<file path="src/rtl/drive_sequencer.sv">
// Two-motor H-bridge drive sequencer: cruise with veer correction, collision recovery, junction turns,
// with a dead-time before every reversal. Optional macro DRIVE_SEQ_PIVOT_ALT_EN alternates recovery pivots.
module drive_sequencer #(
  parameter int DEAD_CYCLES    = 50_000,
  parameter int REVERSE_CYCLES = 25_000_000,
  parameter int PIVOT_CYCLES   = 20_000_000,
  parameter int TURN_CYCLES    = 30_000_000,
  parameter int TIMER_W        = 26
) (
  input  logic       clk,
  input  logic       rst,
  input  logic       enable,
  input  logic       collision,
  input  logic       veerLeft,
  input  logic       veerRight,
  input  logic       junction,
  input  logic       turnDir,
  input  logic       pwmFull,
  input  logic       pwmVeer,
  output logic       hbEnA,
  output logic       hbEnB,
  output logic       hbIn1,
  output logic       hbIn2,
  output logic       hbIn3,
  output logic       hbIn4,
  output logic [2:0] seqState,
  output logic       busy
);

  typedef enum logic [2:0] {
    S_IDLE = 3'd0,
    S_FWD  = 3'd1,
    S_DEAD = 3'd2,
    S_REV  = 3'd3,
    S_PIV  = 3'd4
  } state_t;

  localparam logic [TIMER_W-1:0] DEAD_LD = TIMER_W'(DEAD_CYCLES - 1);
  localparam logic [TIMER_W-1:0] REV_LD  = TIMER_W'(REVERSE_CYCLES - 1);
  localparam logic [TIMER_W-1:0] PIV_LD  = TIMER_W'(PIVOT_CYCLES - 1);
  localparam logic [TIMER_W-1:0] TURN_LD = TIMER_W'(TURN_CYCLES - 1);

  localparam logic [3:0] PAT_FWD  = 4'b0110;
  localparam logic [3:0] PAT_REV  = 4'b1001;
  localparam logic [3:0] PAT_PIVL = 4'b1010;
  localparam logic [3:0] PAT_PIVR = 4'b0101;

  state_t             state_q, state_d;
  state_t             nxt_q, nxt_d;
  logic [TIMER_W-1:0] timer_q, timer_d;
  logic [TIMER_W-1:0] plen_q, plen_d;
  logic               pdir_q, pdir_d;   // direction of the pending/active pivot, 1 = right
  logic               pivot_dir;        // direction the next collision recovery will pivot

`ifdef DRIVE_SEQ_PIVOT_ALT_EN
  logic pivot_dir_q, pivot_dir_d;
  logic rec_q, rec_d;                   // pending pivot belongs to a collision recovery
  assign pivot_dir = pivot_dir_q;
`else
  assign pivot_dir = 1'b1;
`endif

  logic       en_a_q, en_a_d, en_b_q, en_b_d;
  logic [3:0] pat_q, pat_d;
  logic       busy_q, busy_d;

  always_comb begin
    state_d = state_q;
    nxt_d   = nxt_q;
    timer_d = timer_q;
    plen_d  = plen_q;
    pdir_d  = pdir_q;
`ifdef DRIVE_SEQ_PIVOT_ALT_EN
    pivot_dir_d = pivot_dir_q;
    rec_d       = rec_q;
`endif
    if (!enable) begin
      // Off is always safe, so drop straight to IDLE and forget any pending manoeuvre.
      state_d = S_IDLE;
      nxt_d   = S_FWD;
      timer_d = '0;
    end else begin
      case (state_q)
        S_IDLE: begin
          state_d = S_FWD;
          timer_d = '0;
        end
        S_FWD: begin
          if (collision) begin
            state_d = S_DEAD;
            timer_d = DEAD_LD;
            nxt_d   = S_REV;
          end else if (junction) begin
            state_d = S_DEAD;
            timer_d = DEAD_LD;
            nxt_d   = S_PIV;
            pdir_d  = turnDir;
            plen_d  = TURN_LD;
`ifdef DRIVE_SEQ_PIVOT_ALT_EN
            rec_d   = 1'b0;
`endif
          end
        end
        S_DEAD: begin
          if (timer_q == '0) begin
            state_d = nxt_q;
            case (nxt_q)
              S_REV:   timer_d = REV_LD;
              S_PIV:   timer_d = plen_q;
              default: timer_d = '0;
            endcase
`ifdef DRIVE_SEQ_PIVOT_ALT_EN
            if (nxt_q == S_PIV && rec_q) pivot_dir_d = ~pivot_dir_q;
`endif
          end else begin
            timer_d = timer_q - 1'b1;
          end
        end
        S_REV: begin
          if (timer_q == '0) begin
            state_d = S_DEAD;
            timer_d = DEAD_LD;
            nxt_d   = S_PIV;
            pdir_d  = pivot_dir;
            plen_d  = PIV_LD;
`ifdef DRIVE_SEQ_PIVOT_ALT_EN
            rec_d   = 1'b1;
`endif
          end else begin
            timer_d = timer_q - 1'b1;
          end
        end
        S_PIV: begin
          if (timer_q == '0) begin
            state_d = S_DEAD;
            timer_d = DEAD_LD;
            nxt_d   = S_FWD;
          end else begin
            timer_d = timer_q - 1'b1;
          end
        end
        default: begin
          state_d = S_IDLE;
          timer_d = '0;
        end
      endcase
    end
  end

  // Bridge drive follows the current state; a disabled run forces the bridge off at once.
  always_comb begin
    en_a_d = 1'b0;
    en_b_d = 1'b0;
    pat_d  = 4'b0000;
    if (enable) begin
      case (state_q)
        S_FWD: begin
          pat_d = PAT_FWD;
          if (veerLeft) begin
            en_a_d = pwmVeer;
            en_b_d = pwmFull;
          end else if (veerRight) begin
            en_a_d = pwmFull;
            en_b_d = pwmVeer;
          end else begin
            en_a_d = pwmFull;
            en_b_d = pwmFull;
          end
        end
        S_REV: begin
          pat_d  = PAT_REV;
          en_a_d = pwmVeer;
          en_b_d = pwmVeer;
        end
        S_PIV: begin
          pat_d  = pdir_q ? PAT_PIVR : PAT_PIVL;
          en_a_d = pwmVeer;
          en_b_d = pwmVeer;
        end
        default: ;
      endcase
    end
    busy_d = (state_d == S_DEAD) || (state_d == S_REV) || (state_d == S_PIV);
  end

  always_ff @(posedge clk or posedge rst) begin
    if (rst) begin
      state_q <= S_IDLE;
      nxt_q   <= S_FWD;
      timer_q <= '0;
      plen_q  <= '0;
      pdir_q  <= 1'b1;
      en_a_q  <= 1'b0;
      en_b_q  <= 1'b0;
      pat_q   <= 4'b0000;
      busy_q  <= 1'b0;
    end else begin
      state_q <= state_d;
      nxt_q   <= nxt_d;
      timer_q <= timer_d;
      plen_q  <= plen_d;
      pdir_q  <= pdir_d;
      en_a_q  <= en_a_d;
      en_b_q  <= en_b_d;
      pat_q   <= pat_d;
      busy_q  <= busy_d;
    end
  end

`ifdef DRIVE_SEQ_PIVOT_ALT_EN
  always_ff @(posedge clk or posedge rst) begin
    if (rst) begin
      pivot_dir_q <= 1'b1;
      rec_q       <= 1'b0;
    end else begin
      pivot_dir_q <= pivot_dir_d;
      rec_q       <= rec_d;
    end
  end
`endif

  assign hbEnA    = en_a_q;
  assign hbEnB    = en_b_q;
  assign hbIn1    = pat_q[3];
  assign hbIn2    = pat_q[2];
  assign hbIn3    = pat_q[1];
  assign hbIn4    = pat_q[0];
  assign seqState = state_q;
  assign busy     = busy_q;

endmodule

</file>
<file path="config.mk">
export PLATFORM = ihp-sg13g2
export DESIGN_NAME = drive_sequencer
export DESIGN_NICKNAME = d
export VERILOG_FILES = /design/src/rtl/drive_sequencer.sv
export SDC_FILE = /design/constraint.sdc
export NUM_CORES = 1
export LEC_CHECK = 0
export BUFFER_PORTS_ARGS = -buffer_cell sg13g2_buf_2
export CAP_MARGIN = 20
export CORE_ASPECT_RATIO = 1.25
export CORE_MARGIN = 25
export CORE_UTILIZATION = 46
export CTS_CLUSTER_DIAMETER = 30
export DETAILED_ROUTE_END_ITERATION = 10
export PLACE_DENSITY_LB_ADDON = 0.05
export SLEW_MARGIN = 10
export SYNTH_ARGS = -nofsm -noshare
export SYNTH_HDL_FRONTEND = slang
export SYNTH_SLANG_ARGS = --single-unit
</file>
<file path="constraint.sdc">
create_clock -name clk -period 3.7 [get_ports clk]
set_input_delay 0.37 -clock clk [delete_from_list [all_inputs] [get_ports clk]]
set_output_delay 0.37 -clock clk [all_outputs]
set_load 0.02 [all_outputs]
</file>
<file path="ihp-sg13g2_excerpts/config.mk">
# Some lines of ihp-sg13g2/config.mk
# A value set with ?= is a default, which the design's own settings replace.
export DONT_USE_CELLS += \
sg13g2_lgcp_1 \
sg13g2_sighold \
sg13g2_slgcp_1 \
sg13g2_dfrbp_2
export IO_PLACER_V ?= Metal2
export IO_PLACER_H ?= Metal3
export MIN_ROUTING_LAYER    ?= Metal2
export MAX_ROUTING_LAYER    ?= Metal5
</file>
<file path="ihp-sg13g2_excerpts/tech.lef">
# Some lines of ihp-sg13g2/lef/sg13g2_tech.lef
LAYER Metal2
  TYPE ROUTING ;
  DIRECTION VERTICAL ;
  PITCH 0.48 ;
  WIDTH 0.20 ;
END Metal2
LAYER Metal3
  TYPE ROUTING ;
  DIRECTION HORIZONTAL ;
  PITCH 0.42 ;
  WIDTH 0.20 ;
END Metal3
LAYER Metal4
  TYPE ROUTING ;
  DIRECTION VERTICAL ;
  PITCH 0.48 ;
  WIDTH 0.20 ;
END Metal4
LAYER Metal5
  TYPE ROUTING ;
  DIRECTION HORIZONTAL ;
  PITCH 0.42 ;
  WIDTH 0.20 ;
END Metal5
# Some lines of ihp-sg13g2/lef/sg13g2_stdcell.lef
SITE CoreSite
  CLASS CORE ;
  SIZE 0.48 BY 3.78 ;
END CoreSite
</file>
<file path="ihp-sg13g2_excerpts/setRC.tcl">
# Some lines of ihp-sg13g2/setRC.tcl
# kohm/um and pF/um, for estimates until the routed wires are extracted.
set_layer_rc -layer Metal2 -resistance 2.53519E-03 -capacitance 1.69121E-04
set_layer_rc -layer Metal3 -resistance 1.54329E-03 -capacitance 1.82832E-04
set_layer_rc -layer Metal4 -resistance 6.31424E-04 -capacitance 1.66454E-04
set_layer_rc -layer Metal5 -resistance 6.84051E-04 -capacitance 8.57431E-05
set_wire_rc -signal -resistance 2.07259E-03 -capacitance 1.73072E-04
set_wire_rc -clock -resistance 2.48603E-03 -capacitance 1.44812E-04
</file>
<file path="ihp-sg13g2_excerpts/cells.lib">
/* Excerpt of the cell library that the flow read, with its values unchanged. Cells: for some kinds
   of gate, the type with the most instances after synthesis of the first run. Some cells of the
   worst setup path after layout of the first run are included. Delay tables are given for some arcs
   of that path, cut to the rows and columns near its slews and loads. Of an arc's conditions, only
   those that set its delay on the path are kept. The other tables are samples, cut to their first
   index points. Other cells, attributes and tables are omitted. */
/* ihp-sg13g2/lib/sg13g2_stdcell_typ_1p20V_25C.lib */
library (sg13g2_stdcell_typ_1p20V_25C) {
  delay_model : table_lookup;
  capacitive_load_unit (1,pf);
  leakage_power_unit : "1pW";
  time_unit : "1ns";
  voltage_unit : "1V";
  nom_temperature : 25;
  nom_voltage : 1.2;
  operating_conditions (sg13g2_stdcell_typ_1p20V_25C) {
    process : 1;
    temperature : 25;
    voltage : 1.2;
  }
  lu_table_template (TIMING_DELAY_7x7ds1) {
    variable_1 : input_net_transition;
    variable_2 : total_output_net_capacitance;
  }
  power_lut_template (passive_POWER_7x1ds1) {
    variable_1 : input_transition_time;
  }
  cell (sg13g2_a21oi_1) {
    area : 9.072;
    cell_leakage_power : 114.477;
    pin (Y) {
      direction : "output";
      function : "!((A1*A2)+B1)";
    }
    pin (A1) {
      direction : "input";
      capacitance : 0.00301392;
    }
    pin (A2) {
      direction : "input";
      capacitance : 0.00304949;
    }
    pin (B1) {
      direction : "input";
      capacitance : 0.00287829;
    }
  }
  cell (sg13g2_a221oi_1) {
    area : 14.5152;
    pin (Y) {
      direction : "output";
      function : "!((A1*A2)+(B1*B2)+C1)";
      timing () {
        related_pin : "A1";
        timing_sense : negative_unate;
        timing_type : combinational;
        when : "(A2 * !B1 * !B2 * !C1)";
        cell_fall (TIMING_DELAY_7x7ds1) {
          index_1 ("0.0186, 0.0966, 0.174, 0.3294");
          index_2 ("0.0234, 0.039, 0.0648");
          values ( \
            "0.151401, 0.216943, 0.323935", \
            "0.193523, 0.25923, 0.36619", \
            "0.232021, 0.300224, 0.408135", \
            "0.294523, 0.372509, 0.488092" \
          );
        }
      }
    }
    pin (A1) {
      direction : "input";
      capacitance : 0.00296655;
    }
    pin (A2) {
      direction : "input";
      capacitance : 0.00300247;
    }
    pin (B1) {
      direction : "input";
      capacitance : 0.00292453;
    }
    pin (B2) {
      direction : "input";
      capacitance : 0.00302059;
    }
    pin (C1) {
      direction : "input";
      capacitance : 0.0028559;
    }
  }
  cell (sg13g2_buf_1) {
    area : 7.2576;
    pin (X) {
      direction : "output";
      function : "A";
      timing () {
        related_pin : "A";
        timing_sense : positive_unate;
        timing_type : combinational;
        cell_rise (TIMING_DELAY_7x7ds1) {
          index_1 ("0.174, 0.3294, 0.6408");
          index_2 ("0.0234, 0.039");
          values ( \
            "0.170779, 0.214343", \
            "0.202704, 0.246186", \
            "0.249008, 0.292117" \
          );
        }
      }
    }
    pin (A) {
      direction : "input";
      capacitance : 0.00226339;
    }
  }
  cell (sg13g2_dfrbpq_1) {
    area : 48.9888;
    cell_leakage_power : 510.516;
    pin (Q) {
      direction : "output";
      function : "IQ";
      timing () {
        related_pin : "CLK";
        timing_sense : non_unate;
        timing_type : rising_edge;
        cell_fall (TIMING_DELAY_7x7ds1) {
          index_1 ("0.0186, 0.0966");
          index_2 ("0.0234, 0.039");
          values ( \
            "0.209118, 0.243731", \
            "0.246853, 0.281603" \
          );
        }
      }
    }
    pin (CLK) {
      direction : "input";
      capacitance : 0.00276968;
      internal_power () {
        rise_power (passive_POWER_7x1ds1) {
          index_1 ("0.0186, 0.0966");
          values ( \
            "0.0110468, 0.0106605" \
          );
        }
      }
    }
    pin (D) {
      direction : "input";
      capacitance : 0.00141962;
    }
    pin (RESET_B) {
      direction : "input";
      capacitance : 0.00508666;
    }
    ff (IQ,IQN) {
      clear : "RESET_B'";
      clocked_on : "CLK";
      next_state : "D";
    }
  }
  cell (sg13g2_nor4_2) {
    area : 21.7728;
    pin (Y) {
      direction : "output";
      function : "!(A+B+C+D)";
      timing () {
        related_pin : "B";
        timing_sense : negative_unate;
        timing_type : combinational;
        cell_rise (TIMING_DELAY_7x7ds1) {
          index_1 ("0.0966, 0.174");
          index_2 ("0.001, 0.0468");
          values ( \
            "0.131772, 0.407908", \
            "0.148284, 0.429142" \
          );
        }
      }
    }
    pin (A) {
      direction : "input";
      capacitance : 0.00575888;
    }
    pin (B) {
      direction : "input";
      capacitance : 0.00571716;
    }
    pin (C) {
      direction : "input";
      capacitance : 0.00567206;
    }
    pin (D) {
      direction : "input";
      capacitance : 0.00553397;
    }
  }
  cell (sg13g2_o21ai_1) {
    area : 9.072;
    cell_leakage_power : 126.64;
    pin (Y) {
      direction : "output";
      function : "!((A1+A2)*B1)";
      timing () {
        related_pin : "A2";
        timing_sense : negative_unate;
        timing_type : combinational;
        cell_rise (TIMING_DELAY_7x7ds1) {
          index_1 ("0.0186, 0.0966, 0.174");
          index_2 ("0.001, 0.0234");
          values ( \
            "0.0584838, 0.216364", \
            "0.0878974, 0.251992", \
            "0.108542, 0.286795" \
          );
        }
      }
    }
    pin (A1) {
      direction : "input";
      capacitance : 0.00337155;
    }
    pin (A2) {
      direction : "input";
      capacitance : 0.0033406;
    }
    pin (B1) {
      direction : "input";
      capacitance : 0.00320963;
    }
  }
  cell (sg13g2_or4_1) {
    area : 14.5152;
    pin (X) {
      direction : "output";
      function : "(A+B+C+D)";
      timing () {
        related_pin : "A";
        timing_sense : positive_unate;
        timing_type : combinational;
        cell_fall (TIMING_DELAY_7x7ds1) {
          index_1 ("0.0186, 0.0966, 0.174");
          index_2 ("0.001, 0.0234, 0.039");
          values ( \
            "0.186325, 0.273292, 0.314355", \
            "0.21251, 0.299456, 0.341238", \
            "0.231399, 0.318971, 0.360401" \
          );
        }
      }
    }
    pin (A) {
      direction : "input";
      capacitance : 0.00258785;
    }
    pin (B) {
      direction : "input";
      capacitance : 0.00249715;
    }
    pin (C) {
      direction : "input";
      capacitance : 0.00246439;
    }
    pin (D) {
      direction : "input";
      capacitance : 0.00238229;
    }
  }
}
</file>
Use of the excerpt's cells after synthesis of the first run

Cells by type:

| cell             | count | total area (um^2) |
|---|---|---|
| dfrbpq_1         | 43    | 2,106.5 |
| o21ai_1          | 38    | 344.7 |
| a21oi_1          | 32    | 290.3 |
| buf_1            | 7     | 50.8 |
| a221oi_1         | 4     | 58.1 |
| nor4_2           | 2     | 43.5 |
| or4_1            | 2     | 29.0 |
| other types (27) | 181   | 1,640.0 |
| total            | 309   | 4,563.0 |

Worst setup path after layout of the first run, arc by arc

Loads are pin plus wire capacitance. Wire resistance can move a delay away from a plain table lookup.

Path type: register -> register
Clock arrival at the launching flip-flop: 0.2267 ns

Arcs:

| cell     | pins   | edges      | input wire delay (ns) | slew at the input (ns) | load (pF) | cell delay (ns) |
|---|---|---|---|---|---|---|
| dfrbpq_1 | CLK->Q | rise->fall | 0.0000                | 0.0440                 | 0.0273    | 0.2299 |
| or4_1    | A->X   | fall->fall | 0.0002                | 0.0893                 | 0.0316    | 0.3185 |
| nor4_2   | B->Y   | fall->rise | 0.0005                | 0.1278                 | 0.0370    | 0.3569 |
| buf_1    | A->X   | rise->rise | 0.0006                | 0.3569                 | 0.0282    | 0.2201 |
| a221oi_1 | A1->Y  | rise->fall | 0.0002                | 0.1228                 | 0.0314    | 0.2406 |
| buf_1    | A->X   | fall->fall | 0.0004                | 0.2207                 | 0.0344    | 0.1970 |
| nor2b_1  | B_N->Y | fall->fall | 0.0009                | 0.1136                 | 0.0042    | 0.1049 |
| o21ai_1  | A2->Y  | fall->rise | 0.0000                | 0.0358                 | 0.0040    | 0.0862 |
| nand3_1  | B->Y   | rise->fall | 0.0000                | 0.0850                 | 0.0019    | 0.0814 |

Arrival time: 2.0652 ns
Data required time: 3.8098 ns
Setup slack: 1.7446 ns

==> flow_summary.json, run 1 <==
{
  "status": "complete, no violations",
  "numCtsBuffers": 9,
  "taps": 0,
  "area_growth_pct": 7.32,
  "critical_path_class": "reg -> reg",
  "regArea_mm2": 0.00211,
  "power_density_mw_per_mm2": 344,
  "finalCriticalPeriod_ns": 1.96,
  "via_per_inst": 6.77,
  "yosysMostFrequentCell": "dfrbpq_1",
  "finalMaxSlewViolations": 0,
  "ys_seq_area_frac": 0.462,
  "cts.clk_slew.worst_paths_ns": 0.04,
  "cts_setup_buffers": 0,
  "first_global_vias": 2376,
  "ioPinCount": 20,
  "rsz0062_at_grt": "no",
  "ys.warnings.count": 1,
  "yosys-top-cells-area": "dfrbpq_1, o21ai_1, a21oi_1, nand2_1, nor2_1",
  "grt_usage": 0.0592,
  "worstPathArrival_ns": 2.07,
  "dp_hpwl_um": 7270,
  "ir_worst_vdd_v": 0.00297,
  "fin_worst_skew_ns": 0.00665,
  "syn-mean-instance-area_um2": 14.8,
  "portBuffers": 19,
  "htree_levels": 3,
  "setup_viol": 0,
  "syn-num-nets": 319,
  "timing.reg2reg.setup_slack_ns": 1.74,
  "synth_top_cell_area_share": 0.462,
  "startpoint_type": "flop",
  "holdBufCountCts": 0,
  "cts-resized-gates": 0,
  "drv_fanout": 0,
  "worstPathRequired_ns": 3.81,
  "syn_area_mm2": 0.00456,
  "route.metal3.wl_um": 3980,
  "synth_commonest_cells": "dfrbpq_1, o21ai_1, a21oi_1",
  "ys_ff_latch": 43,
  "r2r-end": "timer_q[22]$_DFFE_PP0P_",
  "wl_per_cell_um": 26.7,
  "die_h_um": 161,
  "top_layer_used": "Metal4",
  "ys_dominant_reg_cell": "dfrbpq_1",
  "yosysUniqueCellTypes": 34,
  "fin_tns_setup_ns": 0,
  "syn_inst": 309,
  "drive_above_1_share": 0.107,
  "finalCritPeriodShare": 0.529,
  "tritoncts": "built",
  "via_count": 2344,
  "multi_input_area_mm2": 0.00224,
  "hold_path.class": "reg -> reg",
  "finalNetCount": 353,
  "core_region_area_mm2": 0.00968,
  "cts.path.max_buffers": 2,
  "fillCellCount": 582,
  "metal2_length_um": 4950,
  "max_cap_viol_count": 0,
  "grt_max_degree": 9,
  "slew_headroom": 0.820,
  "die-area_mm2": 0.0224,
  "diodes": 0,
  "grt_overflow": 0,
  "worstMarginPinSlew_ns": 0.451,
  "drc": 0,
  "hold_violations": 0,
  "wl_um": 9250,
  "grt_pass1_wl_um": 14900,
  "endpoint_kind": "flop",
  "hold-path-endpoint": "timer_q[25]$_DFFE_PP0P_",
  "r2r_cells": 8,
  "rows": 29,
  "initial_core_util": 0.471,
  "firstDrtPassIters": 4,
  "crit_fanout": 8,
  "die_w_um": 139,
  "cts-root-buf": "buf_4",
  "antenna_found_initial": 0,
  "hp-start": "timer_q[25]$_DFFE_PP0P_",
  "routed-wl-metal4_um": 317,
  "p_leak_uw": 0.316,
  "first_iter_violations": 110,
  "ant_nets": 0,
  "fin_total_pwr_uw": 1680,
  "synth_top_area_cell": "dfrbpq_1",
  "fmax_ghz": 0.511,
  "whs_path_depth": 1,
  "r2r-start": "timer_q[0]$_DFFE_PP0P_",
  "cts.sinks": 43,
  "clk-insertion-delay-late_ns": 0.23,
  "gp_congestion": 0.462
}
## stage by stage
stage	worst slack [ns]	hold WS (ns)	util	instances	cell area, µm²
final	1.74	0.275	0.506	346	4900
after CTS	1.80	0.279	0.506	346	4900
after global routing	1.64	0.300	0.506	346	4900
after floorplan	2.24	0.254	-	309	4560
after global placement	1.87	0.266	0.490	332	4740
after detailed placement	1.80	0.267	0.490	332	4740
## cells in the final DEF (no fill, tap or decap), drive strengths merged, types with 6 or more instances in the layout
cell type / n
buf: 44
dfrbpq: 43
o21ai: 38
a21oi: 32
nor2: 27
nand2: 26
inv: 23
nand3: 19
nand2b: 17
and2: 13
nor3: 9
nand4: 8
nor2b: 6
## worst max-delay path, stage by stage, from the launching register on
cell and delay [ns]:
dfrbpq_1 0.23, or4_1 0.32, nor4_2 0.36, buf_1 0.22, a221oi_1 0.24, buf_1 0.20, nor2b_1 0.10, o21ai_1 0.09
nand3_1 0.08
## registers in the layout, indices dropped and copies added (netlist names)
signal    cells
pat_q         4
hbEnA         1
pdir_q        1
hbEnB         1
timer_q      26
busy          1
seqState      3
nxt_q         3
plen_q        3
## power by group
group	internal [µW]	switching [µW]
registers	789	68.1
clock network	93.4	106
logic	236	390
## metal layers
layer,up-vias,GRT usage
Metal5,-,0
Metal4,0,0
Metal3,56,0.0886
Metal2,1100,0.156
Metal1,1188,-
## logic make-up after synthesis
kind of cell / synth area share
xor+xnor: 0.00954
mux: 0.00795
simple gates: 0.297
flops: 0.462
compound gates: 0.178
buf+inv: 0.0465
## final cells by class
cell class,instances,area share
inverter,18,0.0204
sequential,43,0.430
clock buffer,9,0.0267
timing repair buffer,35,0.0589
clock inverter,5,0.00556
multi-input combinational,236,0.458
## worst max path at each step
| stage | startpoint | endpoint | cells past startpoint |
|---|---|---|---|
| after floorplan | timer_q[0]$_DFFE_PP0P_ | timer_q[1]$_DFFE_PP0P_ | 8 |
| after global placement | timer_q[0]$_DFFE_PP0P_ | timer_q[22]$_DFFE_PP0P_ | 8 |
| after detailed placement | timer_q[0]$_DFFE_PP0P_ | timer_q[22]$_DFFE_PP0P_ | 8 |
| after CTS | timer_q[0]$_DFFE_PP0P_ | timer_q[22]$_DFFE_PP0P_ | 8 |
| after global routing | timer_q[0]$_DFFE_PP0P_ | timer_q[22]$_DFFE_PP0P_ | 8 |
| final | timer_q[0]$_DFFE_PP0P_ | timer_q[22]$_DFFE_PP0P_ | 8 |
Power figures use the tool's default switching activity.
==> run 2: changes to the inputs <==
- clock period: 3.7 -> 1.69 ns (I/O delays scaled with it)
==> run 2 against run 1 <==
Maximum frequency grew 21%. Largest cell class unchanged. Sequential cell count is the same. Power increased by 130%. Combinational power rose by 140%. First-iteration DRC count up 51%. Core utilization up 2.0 points.
==> flow_summary.json, run 2 (synthesized netlist as in run 1, its figures left out) <==
{
  "status": "complete, no violations",
  "diodes": 0,
  "wl_um": 9580,
  "hold_path.class": "in -> reg",
  "first_global_vias": 2399,
  "routed-wl-metal4_um": 358,
  "seqPwrFrac": 0.487,
  "finalCritPeriodShare": 0.956,
  "worstPathRequired_ns": 1.81,
  "cts.clk_slew.worst_paths_ns": 0.05,
  "rows": 29,
  "grt_max_degree": 9,
  "layout_common_cells": "dfrbpq_1, o21ai_1, buf_1",
  "setup.worst_path.start": "timer_q[9]$_DFFE_PP0P_",
  "route.metal3.wl_um": 3780,
  "ioPinCount": 20,
  "power_switching_uw": 1290,
  "hold_violations": 0,
  "max_cap_viol_count": 0,
  "grt_overflow": 0,
  "setup_viol": 0,
  "cts.path.max_buffers": 2,
  "metal2_length_um": 5440,
  "fmax_ghz": 0.619,
  "pwr-share-clk": 0.113,
  "taps": 0,
  "via_per_inst": 6.52,
  "slew_headroom": 0.865,
  "setup_slack_ns": 0.0749,
  "finalMaxSlewViolations": 0,
  "largest_register_ffs": 26,
  "die_h_um": 161,
  "firstDrtPassIters": 4,
  "drive_above_1_share": 0.116,
  "startpoint_type": "flop",
  "p_int_uw": 2530,
  "die_w_um": 139,
  "htree_levels": 3,
  "worstPathArrival_ns": 1.73,
  "ir_worst_vdd_v": 0.00561,
  "timing.reg2reg.setup_slack_ns": 0.07,
  "hp-start": "turnDir",
  "grt_pass1_wl_um": 15500,
  "via_count": 2412,
  "portBuffers": 19,
  "first_iter_violations": 166,
  "regMostFlops": "timer_q",
  "p_leak_uw": 0.303,
  "fin_worst_skew_ns": 0.00559,
  "finalCriticalPeriod_ns": 1.62,
  "cts.sinks": 43,
  "area_growth_pct": 11.5,
  "antenna_found_initial": 0,
  "ant_nets": 0,
  "wl_per_cell_um": 25.9,
  "core_region_area_mm2": 0.00968,
  "finalNetCount": 377,
  "r2r-start": "timer_q[9]$_DFFE_PP0P_",
  "grt_usage": 0.0614,
  "final_common_cell": "dfrbpq_1",
  "crit_fanout": 7,
  "dp_hpwl_um": 7480,
  "drv_fanout": 0,
  "numCtsBuffers": 9,
  "swShare": 0.338,
  "endpoint_kind": "flop",
  "worstMarginPinSlew_ns": 0.338,
  "combPwrFrac": 0.400,
  "power_density_mw_per_mm2": 750,
  "cts-root-buf": "buf_4",
  "initial_core_util": 0.471,
  "drc": 0,
  "gp_congestion": 0.478,
  "tritoncts": "built",
  "fin_total_pwr_uw": 3820,
  "dpl_worst_slack_ns": 0.0943,
  "die-area_mm2": 0.0224,
  "reg_top3": "timer_q (26), pat_q (4)",
  "holdBufCountCts": 0,
  "clk-insertion-delay-late_ns": 0.23,
  "critical_path_class": "reg -> reg"
}
[run 2: metrics by stage]
stage | hold slack, ns | utilization | setup TNS, ns | instance area (µm²) | std cells
5_1_grt | 0.0888 | 0.526 | -0.0104 | 5090 | 370
2_1_floorplan | 0.254 | - | 0 | 4560 | 309
3_3_place_gp | 0.274 | 0.507 | 0 | 4910 | 354
4_1_cts | 0.103 | 0.523 | 0 | 5070 | 368
3_5_place_dp | 0.276 | 0.507 | 0 | 4910 | 354
6_report | 0.120 | 0.526 | 0 | 5090 | 370
[run 2: critical path, cell delays in order (launching register included)]
cell and delay, ns:
dfrbpq_1 0.21, or4_2 0.28, nor4_2 0.23, buf_1 0.13
a221oi_1 0.16, buf_1 0.17, o21ai_1 0.07, a21oi_1 0.10
or3_1 0.16
[run 2: power groups by stage]
| stage | Clock, µW | Combinational (µW) | Sequential (µW) |
|---|---|---|---|
| floorplan | 0 | 1090 | 1870 |
| global placement | 0 | 1460 | 1880 |
| detailed placement | 0 | 1460 | 1880 |
| CTS | 448 | 1480 | 1860 |
| global route | 486 | 1710 | 1890 |
| finish | 430 | 1530 | 1860 |
[run 2: worst paths after layout]
| path | end | cells past startpoint |
|---|---|---|
| max | timer_q[13]$_DFFE_PP0P_ | 8 |
| min | pdir_q$_DFFE_PP1P_ | 3 |
| max reg2reg | timer_q[13]$_DFFE_PP0P_ | 8 |
| min reg2reg | timer_q[25]$_DFFE_PP0P_ | 1 |
| max in group asynchronous | timer_q[10]$_DFFE_PP0P_ | 4 |
| min in group asynchronous | timer_q[0]$_DFFE_PP0P_ | 2 |
[run 2: routing by layer]
layer | vias up | part of all wire | track usage
Metal1 | 1238 | - | -
Metal2 | 1107 | 0.57 | 0.174
Metal3 | 65 | 0.39 | 0.0820
Metal4 | 2 | 0.037 | 0.000407
Metal5 | - | 0.00042 | 0
[run 2: layout make-up]
| type | instances | area (µm²) |
|---|---|---|
| clock buffer | 9 | 131 |
| clock inverter | 5 | 27.2 |
| fill | 591 | 4590 |
| inverter | 18 | 99.8 |
| multi-input combinational | 236 | 2250 |
| sequential | 43 | 2110 |
| timing repair buffer | 59 | 475 |
[run 2: what timing repair did]
| action | in CTS | in global routing |
|---|---|---|
| setup endpoints to repair | 0 | 9 |
| resized for setup | 0 | 3 |
| hold endpoints to repair | 0 | 0 |
| setup buffers | 0 | 2 |
==> run 3: changes to the inputs <==
- SETUP_SLACK_MARGIN: default -> 0.15
==> run 3 against run 2 <==
Via count is 2.3% higher. Combinational power up 14%. Final cell count is 4.1% higher. Maximum frequency grew 6.6%. Register-to-register slack better by 0.10 ns. Power up 5.8%. Clock power hardly changed. Critical path type unchanged.
==> flow_summary.json, run 3 (synthesized netlist as in run 1, its figures left out) <==
{
  "route.metal3.wl_um": 3800,
  "diodes": 0,
  "antenna_found_initial": 0,
  "slew_headroom": 0.874,
  "reg_top3": "timer_q (26), pat_q (4)",
  "r2r-start": "timer_q[9]$_DFFE_PP0P_",
  "fillCellCount": 583,
  "status": "complete, no violations",
  "via_count": 2467,
  "routed-wl-metal4_um": 322,
  "final_common_cell": "dfrbpq_1",
  "regArea_mm2": 0.00211,
  "crit_fanout": 7,
  "firstDrtPassIters": 4,
  "finalCriticalPeriod_ns": 1.52,
  "grt_max_degree": 9,
  "cts.path.max_buffers": 2,
  "tritoncts": "built",
  "hold-path-endpoint": "pdir_q$_DFFE_PP1P_",
  "initial_core_util": 0.471,
  "multi_input_area_mm2": 0.00230,
  "drv_fanout": 0,
  "cts.sinks": 43,
  "first_iter_violations": 171,
  "clk-insertion-delay-late_ns": 0.23,
  "grt_pass1_wl_um": 15600,
  "finalNetCount": 392,
  "area_growth_pct": 16.2,
  "finalCritPeriodShare": 0.897,
  "fin_cells": 385,
  "r2r-end": "timer_q[13]$_DFFE_PP0P_",
  "finalMaxSlewViolations": 0,
  "dpl_worst_slack_ns": 0.0943,
  "largest_register_ffs": 26,
  "hold_path.class": "in -> reg",
  "first_global_vias": 2411,
  "htree_levels": 3,
  "metal2_length_um": 5620,
  "worstPathRequired_ns": 1.81,
  "regMostFlops": "timer_q",
  "endpoint_kind": "flop",
  "power_density_mw_per_mm2": 762,
  "rsz0062_at_grt": "yes",
  "setup_viol": 0,
  "ioPinCount": 20,
  "layout_common_cells": "dfrbpq_1, buf_1, o21ai_1",
  "setup_slack_ns": 0.174,
  "die_h_um": 161,
  "cts.clk_slew.worst_paths_ns": 0.05,
  "dp_hpwl_um": 7480,
  "cts-root-buf": "buf_4",
  "die-area_mm2": 0.0224,
  "taps": 0,
  "drive_above_1_share": 0.171,
  "hp-start": "turnDir",
  "rows": 29,
  "fin_tns_setup_ns": 0,
  "drc": 0,
  "portBuffers": 19,
  "ir_worst_vdd_v": 0.00607,
  "wl_per_cell_um": 25.3,
  "holdBufCountCts": 0,
  "worstMarginPinSlew_ns": 0.316,
  "startpoint_type": "flop",
  "gp_congestion": 0.478,
  "whs_path_depth": 3,
  "grt_usage": 0.0618,
  "grt_overflow": 0,
  "dp.cells": 354,
  "numCtsBuffers": 9,
  "critical_path_class": "reg -> reg",
  "via_per_inst": 6.41,
  "fmax_ghz": 0.660,
  "worstPathArrival_ns": 1.63,
  "ant_nets": 0,
  "core_region_area_mm2": 0.00968,
  "whs_ns": 0.121,
  "hold_violations": 0,
  "timing.reg2reg.setup_slack_ns": 0.17,
  "max_cap_viol_count": 0,
  "wl_um": 9750,
  "p_leak_uw": 0.293,
  "die_w_um": 139,
  "fin_worst_skew_ns": 0.00525,
  "r2r_cells": 9
}
[run 3: metal layers]
metal / GRT usage / share of wire / vias to the layer above
Metal5: 0 / 0 / -
Metal4: 0.000407 / 0.033 / 0
Metal3: 0.0822 / 0.39 / 63
Metal2: 0.176 / 0.58 / 1136
Metal1: - / - / 1268
[run 3: how the worst max path moves through the flow]
stage,slack (ns),end,start,cells after the start
6_report,0.17,timer_q[13]$_DFFE_PP0P_,timer_q[9]$_DFFE_PP0P_,9
5_1_grt,0.11,busy$_DFF_PP0_,timer_q[9]$_DFFE_PP0P_,7
3_5_place_dp,0.09,timer_q[11]$_DFFE_PP0P_,timer_q[1]$_DFFE_PP0P_,7
2_1_floorplan,0.23,timer_q[1]$_DFFE_PP0P_,timer_q[0]$_DFFE_PP0P_,8
3_3_place_gp,0.1,timer_q[20]$_DFFE_PP0P_,timer_q[1]$_DFFE_PP0P_,7
4_1_cts,0.15,timer_q[13]$_DFFE_PP0P_,timer_q[22]$_DFFE_PP0P_,7
[run 3: what timing repair did]
item                                    CTS  global route
pin swaps                                 3            21
setup buffers                             5            12
gates resized for setup                   5            18
endpoints found under the setup margin   14            33
[run 3: worst max-delay path: stages, from the launching register on]
cell and delay, ns:
dfrbpq_2 0.20, or4_2 0.27, nor4_2 0.23, buf_1 0.13
a221oi_1 0.09, buf_4 0.11, buf_2 0.10, o21ai_1 0.05
a21oi_1 0.08, or3_1 0.15
[run 3: through the flow]
stage               total power (µW)   util  area, µm²
global route                    4310  0.548       5300
floorplan                       2960      -       4560
finish                          4040  0.548       5300
global placement                3340  0.507       4910
CTS                             3840  0.529       5120
detailed placement              3340  0.507       4910
[run 3: cell type report]
| type | count | area share |
|---|---|---|
| Multi-Input combinational cell | 236 | 0.433 |
| Inverter | 18 | 0.0188 |
| Sequential cell | 43 | 0.398 |
| Timing Repair Buffer | 74 | 0.120 |
| Clock buffer | 9 | 0.0246 |
| Clock inverter | 5 | 0.00513 |
[run 3: power breakdown]
part	total (µW)	switching [µW]	internal (µW)
combinational	1740	991	751
sequential	1870	136	1730
clock	429	225	204
